### src/rtl/pc_if.sv
// Fetch-control bundle between the pipeline front end and the program-counter unit.
// The master side drives next-PC controls; the slave side (pc_unit) returns fetch state.
interface pc_if #(
   parameter int XLEN = 32
);
   logic            stall;
   logic            redirect_valid;
   logic [XLEN-1:0] redirect_target;
   logic            call;
   logic            ret;
   logic            trap;
   logic            mret;
   logic [XLEN-1:0] pc;
   logic            pc_valid;
   logic [XLEN-1:0] epc;
   logic            misalign_fault;
   logic            ras_empty;

   modport master (
      output stall, redirect_valid, redirect_target, call, ret, trap, mret,
      input  pc, pc_valid, epc, misalign_fault, ras_empty
   );

   modport slave (
      input  stall, redirect_valid, redirect_target, call, ret, trap, mret,
      output pc, pc_valid, epc, misalign_fault, ras_empty
   );
endinterface

### src/rtl/pc_unit.sv
// Program-counter unit: prioritised next-PC selection (trap, mret, redirect, stall,
// RAS return, sequential), exception PC capture and a circular return-address stack.
module pc_unit #(
   parameter int              XLEN         = 32,
   parameter logic [XLEN-1:0] RESET_VECTOR = '0,
   parameter logic [XLEN-1:0] TRAP_VECTOR  = XLEN'(32'h0000_0100),
   parameter int              INC          = 4,
   parameter int              ALIGN_BITS   = 2,
   parameter int              RAS_DEPTH    = 4
) (
   input logic clk,
   input logic rst,
   pc_if.slave bus
);
   localparam int PTR_W = $clog2(RAS_DEPTH);
   localparam logic [PTR_W:0] FULL = (PTR_W+1)'(RAS_DEPTH);

   typedef logic [XLEN-1:0] addr_t;

   addr_t            pc_cur, epc_cur, pc_next, epc_next, seq_pc, ras_top;
   logic             valid_cur, fault_cur, fault_next, empty_cur;
   logic             push, pop, misaligned;
   logic [PTR_W-1:0] ptr, ptr_next, top_idx;
   logic [PTR_W:0]   count, count_next;
   addr_t            ras_mem [RAS_DEPTH];

   assign seq_pc     = pc_cur + addr_t'(INC);
   assign top_idx    = ptr - PTR_W'(1);
   assign ras_top    = ras_mem[top_idx];
   assign misaligned = |bus.redirect_target[ALIGN_BITS-1:0];

   // Next-PC priority; the first cycle after reset only raises pc_valid.
   always_comb begin
      pc_next    = pc_cur;
      epc_next   = epc_cur;
      fault_next = 1'b0;
      push       = 1'b0;
      pop        = 1'b0;
      if (valid_cur) begin
         if (bus.trap) begin
            epc_next = pc_cur;
            pc_next  = TRAP_VECTOR;
         end else if (bus.mret) begin
            pc_next = epc_cur;
         end else if (bus.redirect_valid && misaligned) begin
            epc_next   = bus.redirect_target;
            pc_next    = TRAP_VECTOR;
            fault_next = 1'b1;
         end else if (bus.redirect_valid) begin
            pc_next = bus.redirect_target;
         end else if (!bus.stall) begin
            if (bus.ret && !empty_cur) begin
               pc_next = ras_top;
               pop     = 1'b1;
            end else begin
               pc_next = seq_pc;
            end
            push = bus.call;
         end
      end
   end

   // Push+pop together replaces the top entry, so pointer and count stay put.
   always_comb begin
      ptr_next   = ptr;
      count_next = count;
      if (push && !pop) begin
         ptr_next   = ptr + PTR_W'(1);
         count_next = (count == FULL) ? count : count + (PTR_W+1)'(1);
      end else if (pop && !push) begin
         ptr_next   = top_idx;
         count_next = count - (PTR_W+1)'(1);
      end
   end

   always_ff @(posedge clk or negedge rst) begin
      if (!rst) begin
         pc_cur    <= RESET_VECTOR;
         epc_cur   <= '0;
         valid_cur <= 1'b0;
         fault_cur <= 1'b0;
         ptr       <= '0;
         count     <= '0;
         empty_cur <= 1'b1;
      end else begin
         pc_cur    <= pc_next;
         epc_cur   <= epc_next;
         valid_cur <= 1'b1;
         fault_cur <= fault_next;
         ptr       <= ptr_next;
         count     <= count_next;
         empty_cur <= (count_next == '0);
      end
   end

   // Stack storage needs no reset: entries are only read when count is non-zero.
   always_ff @(posedge clk) begin
      if (push) begin
         ras_mem[pop ? top_idx : ptr] <= seq_pc;
      end
   end

   assign bus.pc             = pc_cur;
   assign bus.pc_valid       = valid_cur;
   assign bus.epc            = epc_cur;
   assign bus.misalign_fault = fault_cur;
   assign bus.ras_empty      = empty_cur;
endmodule
### src/flat_wrapper.sv
// flat-port wrapper written by rule: the top's interface ports become plain ports
module pc_unit_flat 
#(
   parameter int              XLEN         = 32,
   parameter logic [XLEN-1:0] RESET_VECTOR = '0,
   parameter logic [XLEN-1:0] TRAP_VECTOR  = XLEN'(32'h0000_0100),
   parameter int              INC          = 4,
   parameter int              ALIGN_BITS   = 2,
   parameter int              RAS_DEPTH    = 4
)
  (clk, rst, bus_stall, bus_redirect_valid, bus_redirect_target, bus_call, bus_ret, bus_trap, bus_mret, bus_pc, bus_pc_valid, bus_epc, bus_misalign_fault, bus_ras_empty);
  pc_if #(.XLEN(XLEN)) bus_i ();
  input logic clk;
  input logic rst;
  input wire logic [$bits(bus_i.stall)-1:0] bus_stall;
  input wire logic [$bits(bus_i.redirect_valid)-1:0] bus_redirect_valid;
  input wire logic [$bits(bus_i.redirect_target)-1:0] bus_redirect_target;
  input wire logic [$bits(bus_i.call)-1:0] bus_call;
  input wire logic [$bits(bus_i.ret)-1:0] bus_ret;
  input wire logic [$bits(bus_i.trap)-1:0] bus_trap;
  input wire logic [$bits(bus_i.mret)-1:0] bus_mret;
  output wire logic [$bits(bus_i.pc)-1:0] bus_pc;
  output wire logic [$bits(bus_i.pc_valid)-1:0] bus_pc_valid;
  output wire logic [$bits(bus_i.epc)-1:0] bus_epc;
  output wire logic [$bits(bus_i.misalign_fault)-1:0] bus_misalign_fault;
  output wire logic [$bits(bus_i.ras_empty)-1:0] bus_ras_empty;
  assign bus_i.stall = bus_stall;
  assign bus_i.redirect_valid = bus_redirect_valid;
  assign bus_i.redirect_target = bus_redirect_target;
  assign bus_i.call = bus_call;
  assign bus_i.ret = bus_ret;
  assign bus_i.trap = bus_trap;
  assign bus_i.mret = bus_mret;
  assign bus_pc = bus_i.pc;
  assign bus_pc_valid = bus_i.pc_valid;
  assign bus_epc = bus_i.epc;
  assign bus_misalign_fault = bus_i.misalign_fault;
  assign bus_ras_empty = bus_i.ras_empty;
  pc_unit #(.XLEN(XLEN), .RESET_VECTOR(RESET_VECTOR), .TRAP_VECTOR(TRAP_VECTOR), .INC(INC), .ALIGN_BITS(ALIGN_BITS), .RAS_DEPTH(RAS_DEPTH)) u_core (.clk(clk), .rst(rst), .bus(bus_i));
endmodule
### config.mk
export PLATFORM = asap7
export DESIGN_NAME = pc_unit_flat
export DESIGN_NICKNAME = d
export VERILOG_FILES = /design/src/rtl/pc_if.sv /design/src/rtl/pc_unit.sv /design/src/flat_wrapper.sv
export SDC_FILE = /design/constraint.sdc
export NUM_CORES = 1
export LEC_CHECK = 0
export ABC_AREA = 1
export BUFFER_PORTS_ARGS = -buffer_cell BUFx4_ASAP7_75t_R
export CAP_MARGIN = 20
export CORE_MARGIN = 0.75
export CORE_UTILIZATION = 55
export CORNER = BC
export DETAILED_ROUTE_END_ITERATION = 8
export GPL_TIMING_DRIVEN = 0
export PLACE_DENSITY = 0.76
export SYNTH_ARGS = -nofsm -noshare
export SYNTH_HDL_FRONTEND = slang
export SYNTH_SLANG_ARGS = --single-unit
### constraint.sdc
# times in ps, capacitances in fF
create_clock -name clk -period 390 [get_ports clk]
set_input_delay 58.5 -clock clk [delete_from_list [all_inputs] [get_ports clk]]
set_output_delay 58.5 -clock clk [all_outputs]
set_load 3 [all_outputs]
==> results.ini, run 1 <==
[pwr]
intPower_mw=1.76
power_mw=2.91
switching_power_mw=1.14
ir_drop_uv=4490
p_per_area_nw_per_um2=15200
p_comb_frac=0.410
total_leakage_power_nw=106
switching_share=0.393
seq_power_share=0.373
clockPowerShare=0.217

[clocking]
clockBufferDepth=2
htreeDepth=4
post-cts-setup-buffers=0
cts_tree=done
root_buffer=BUFx4
cts_hold_buffers=0
path_clk_slew_ps=20
cts_sinks=200
clk_latency_ps=67
numCtsBuffers=17
cts-resized-gates=0

[die]
fp.dieW_um=18.9
die_area_um2=359
die_h_um=18.9
io_pins=107
start_util=0.557
row_count=64
core_area_um2=300

[timing]
slew_viol_final=0
fin_crit_ps=278
rsz0062_at_grt=false
fin_skew_ps=6.44
setup_viol=0
finalCritPeriodShare=0.713
hold_violations=2
holdWs_ps=-1.19
slew_headroom=0.386
tns_ps=0
worst_pin_slew_ps=196
max_freq_mhz=3590

[routing]
drt_drc_violations_left=0
vias_per_cell=7.56
ant_nets=0
drt_wl_total_um=4100
drtPass1Iterations=4
drtIter0Drc=291
num_vias=12600
detail_route.wl_per_cell_um=2.45

[placed_design]
dp_hpwl_um=3180
port_buffers=104
dpl-instance-area_um2=185
gp_congestion=0.654

[critical_path]
cp_data_required_time_ps=443
worst-setup-path-type=flip-flop to flip-flop
crit_path_frequent_cell=NAND2x2
crit_buf_inv=4
cpPeakStageDelay_ps=60
critPathTopFamily=simple AND/OR/NAND/NOR gates
critPathLaunchType=flip-flop
end_kind=flip-flop
crit_chain=NAND2x2 -> INVx3 -> NAND2x2 -> NOR2x2 -> XOR2x1 -> INVx2 -> NAND2x2 -> NOR2x2 -> INVx2 -> BUFx6f -> OAI21x1
arrival_ps=331
cp_max_fo=10
cp_slowest_cell=DFFASRHQNx1

[cells_and_area]
diodes=0
fin_nets=1571
final_util=0.636
final_area_um2=191
layout-drive-gt1-share=0.248
layout_common_cells=AO21x1 (228), NOR2x1 (224), INVx1 (142)
areaGrowthSynthToFinish_pct=14.3
layout_commonest_cell=AO21x1

[synthesis]
ys_seq_area_frac=0.386
synth_cell_types=36
synthTopCellsByArea=DFFHQNx1 (22%), DFFASRHQNx1 (16%), AO21x1 (12%)
synthCells=1336
syn_area_per_cell_um2=0.125
ys.warnings.count=1
synth_top_area_share=0.223
synthesis.area_um2=167
yosysTopAreaCell=DFFHQNx1
synth-seq-cells=200

[outcome]
status=complete, but fails checks
violations=hold timing

[grt]
grt.total_usage=0.138
grt_pass1_vias=11300
grt_pass1_wl_um=6220
gr-total-overflow=0
grt_max_degree=73

[flow_run]
cap_violations=0

[min_path]
hold_class=primary input to asynchronous set/reset pin

cells in the mapped netlist (all sizes together):
cell / count
AO21: 233
NOR2: 232
INV: 153
DFFHQN: 128
NAND2: 93
BUF: 85
DFFASRHQN: 72
OA21: 70
OAI21: 68
AOI21: 52
AND3: 34
AND2: 30
AO22: 18
OAI22: 17
XOR2: 14
AOI22: 9
OA22: 9
AO221: 5
OA211: 4
AND4: 3
NAND3: 3
OR2: 2
NOR3: 1
TIEHI: 1
state kept, by name (all words and copies together), names as in the netlist:
| name | flops |
|---|---|
| u_core.ras_mem | 128 |
| u_core.bus.ras_empty | 1 |
| u_core.bus.misalign_fault | 1 |
| u_core.bus.pc | 32 |
| u_core.count | 3 |
| u_core.bus.epc | 32 |
| u_core.bus.pc_valid | 1 |
| u_core.ptr | 2 |
through the flow:
step,std cells,setup WS (ps)
after floorplan,1408,148
after global placement,1640,105
after detailed placement,1640,103
after CTS,1672,120
after global routing,1672,108
final,1672,112
metal layers:
layer / vias up / wire, um / global-route usage
M1: 4691 / - / -
M2: 6926 / 1600 / 0.347
M3: 921 / 1980 / 0.276
M4: 102 / 452 / 0.0275
M5: 0 / 74 / 0.0230
M6: 0 / 0 / 0
M7: - / 0 / 0
cell type report:
type | instances | area, um2
inverter | 153 | 6.93
tie | 73 | 3.19
clock buffer | 17 | 3.37
multi-input combinational | 897 | 88.8
clock inverter | 15 | 2.99
sequential | 200 | 64.6
tap | 128 | 3.73
fill | 1607 | 109
timing repair buffer | 104 | 10.6
buffer | 85 | 6.85
cell families after synthesis:
| family | synth area share |
|---|---|
| compound gates | 0.301 |
| flops | 0.386 |
| xor+xnor | 0.0135 |
| buf+inv | 0.0824 |
| simple gates | 0.217 |
| other cells | 0.000262 |
power groups by stage:
stage / clock network, mW / logic, mW / registers [mW]
3_5_place_dp: 0 / 1.17 / 1.11
5_1_grt: 0.650 / 1.23 / 1.09
2_1_floorplan: 0 / 0.931 / 1.09
6_report: 0.631 / 1.19 / 1.09
4_1_cts: 0.628 / 1.18 / 1.09
3_3_place_gp: 0 / 1.17 / 1.11
path summary, 6_finish.rpt:
path	endpoint	slack [ps]	cells past startpoint	from
worst max-delay path	u_core.ras_mem[0][30]	112	11	u_core.bus.ras_empty
worst min-delay path	u_core.bus.epc[16]	-1	1	rst
min in group clk	u_core.bus.misalign_fault	20	4	bus_redirect_valid
worst max register to register	u_core.ras_mem[0][30]	112	11	u_core.bus.ras_empty
worst min register to register	u_core.ras_mem[0][24]	43	2	u_core.ras_mem[0][24]
max in group asynchronous	u_core.bus.ras_empty	282	1	rst
Power figures use the tool's default switching activity.
==> inputs of run 2 (changes only) <==
Clock period 390 ps to 270 ps, I/O delays scaled along.
==> results.ini, run 2 (same netlist as run 1, synthesis figures left out) <==
[critical_path]
critPathLaunchType=flip-flop
arrival_ps=318  ; -13 ps
cp_max_fo=10  ; unchanged
end_kind=flip-flop
cp_data_required_time_ps=325  ; -117 ps
worst-setup-path-type=flip-flop to flip-flop

[clocking]
cts_sinks=200  ; unchanged
clk_latency_ps=67  ; about the same
htreeDepth=4  ; unchanged
clockBufferDepth=2  ; unchanged
numCtsBuffers=17  ; unchanged
path_clk_slew_ps=19  ; about the same
cts_tree=done
root_buffer=BUFx4

[timing]
finalCritPeriodShare=0.973  ; +0.260
fin_skew_ps=6.26  ; -0.181 ps
hold_violations=0  ; -2
rsz0062_at_grt=false
max_freq_mhz=3810  ; +5.9%
fin_crit_ps=263  ; -15.5 ps
slew_headroom=0.351  ; -0.0349
worst_pin_slew_ps=208  ; +11.2 ps
fin_ws_ps=7.30  ; -105 ps
slew_viol_final=0  ; unchanged
holdWs_ps=0.642  ; +1.83 ps
setup_viol=0  ; unchanged

[routing]
detail_route.wl_per_cell_um=2.45  ; -0.22%
drt_drc_violations_left=0  ; unchanged
drtIter0Drc=287  ; -1.4%
drtPass1Iterations=4  ; unchanged
wl_m3_um=1980  ; +0.35%
ant_nets=0  ; unchanged
vias_per_cell=7.58  ; +0.21%
drt-m2-wl_um=1590  ; -0.56%
dr_wl_m4_um=465  ; +2.9%
drt_wl_total_um=4120  ; +0.32%
num_vias=12700  ; +0.75%

[die]
core_area_um2=300  ; unchanged
row_count=64  ; unchanged
fp.dieW_um=18.9  ; unchanged
start_util=0.557  ; unchanged
io_pins=107  ; unchanged
die_area_um2=359  ; unchanged
die_h_um=18.9  ; unchanged

[cells_and_area]
fin_nets=1580  ; +0.57%
layout_commonest_cell=AO21x1
fillers=1602  ; -0.31%
instances_no_fill=1681  ; +0.54%
areaGrowthSynthToFinish_pct=14.8
layout-drive-gt1-share=0.252  ; +0.00436
largest_reg_flops=128  ; unchanged
diodes=0  ; unchanged
top_register=u_core.ras_mem
layout_common_cells=AO21x1 (228), NOR2x1 (224), INVx1 (142)

[placed_design]
dp_cells=1640  ; unchanged
gp_congestion=0.654  ; unchanged
dp_hpwl_um=3180  ; unchanged
port_buffers=104  ; unchanged
place_ws_ps=-2.47  ; -106 ps

[grt]
grt_pass1_vias=11300  ; +0.071%
grt.total_usage=0.138  ; about the same
grt_pass1_wl_um=6230  ; about the same
grt_max_degree=73  ; unchanged
gr-total-overflow=0  ; unchanged

[outcome]
status=finished, final reports clean

[min_path]
hold_class=primary input to asynchronous set/reset pin

[flow_run]
cap_violations=0  ; unchanged

[pwr]
ir_drop_uv=6500  ; +45%
p_per_area_nw_per_um2=21900  ; +44%
power_mw=4.20  ; +45%
total_leakage_power_nw=107  ; +0.86%

run 2: worst max-delay path, stage by stage, from the launching register on:
cell,delay (ps)
DFFASRHQNx1,54
NAND2x2,20
INVx3,13
NAND2x2,13
NOR2x2,14
XOR2x1,25
NAND2x2,15
INVx2,13
NAND2x2,13
INVx2,16
BUFx4f,24
NOR2x1,10
AO21x1,12
run 2: area by class of cell:
type                            instances  area (um2)  share of cell area
Buffer                                 85        6.85              0.0357
Tap cell                              128        3.73              0.0195
Clock inverter                         15        2.99              0.0156
Tie cell                               73        3.19              0.0166
Clock buffer                           17        3.37              0.0176
Timing Repair Buffer                  113        11.4              0.0595
Multi-Input combinational cell        897        88.8               0.463
Inverter                              153        6.94              0.0362
Sequential cell                       200        64.6               0.337
run 2: where the power goes:
part | internal (mW) | total [mW] | switching [mW] | leakage (nW)
clock | 0.405 | 0.909 | 0.505 | 4.77
combinational | 0.755 | 1.73 | 0.971 | 75.8
sequential | 1.39 | 1.57 | 0.175 | 26.4
run 2: stage by stage:
step / util / area [um2] / setup TNS [ps]
final: 0.639 / 192 / 0
after global routing: 0.639 / 192 / 0
after CTS: 0.637 / 191 / 0
after detailed placement: 0.615 / 185 / -7.52
after global placement: 0.615 / 185 / -4.22
after floorplan: - / 170 / 0
run 2: layer usage:
| metal | vias to the layer above | global-route usage |
|---|---|---|
| M2 | 7004 | 0.348 |
| M1 | 4709 | - |
| M4 | 102 | 0.0275 |
| M6 | 2 | 0 |
| M5 | 2 | 0.0230 |
| M3 | 916 | 0.276 |
| M7 | - | 0 |
run 2: final timing paths:
| path | startpoint | to | slack [ps] | cells past startpoint |
|---|---|---|---|---|
| max | u_core.bus.ras_empty | u_core.ras_mem[1][7] | 7 | 12 |
| min | rst | u_core.bus.epc[16] | 0.6 | 3 |
| max reg2reg | u_core.bus.ras_empty | u_core.ras_mem[1][7] | 7 | 12 |
| min reg2reg | u_core.ras_mem[0][24] | u_core.ras_mem[0][24] | 43 | 2 |
| max in group asynchronous | rst | u_core.bus.ras_empty | 155 | 3 |
| min in group clk | bus_redirect_target[13] | u_core.bus.pc[13] | 5 | 5 |
run 2: repair_timing:
| item | 4_1_cts | 5_1_grt |
|---|---|---|
| hold buffers | 2 | 1 |
| resized for setup | 0 | 1 |
| pin swaps | 0 | 1 |
| endpoints found under the hold margin | 27 | 4 |
| setup endpoints to repair | 5 | 19 |
| setup buffers | 1 | 5 |
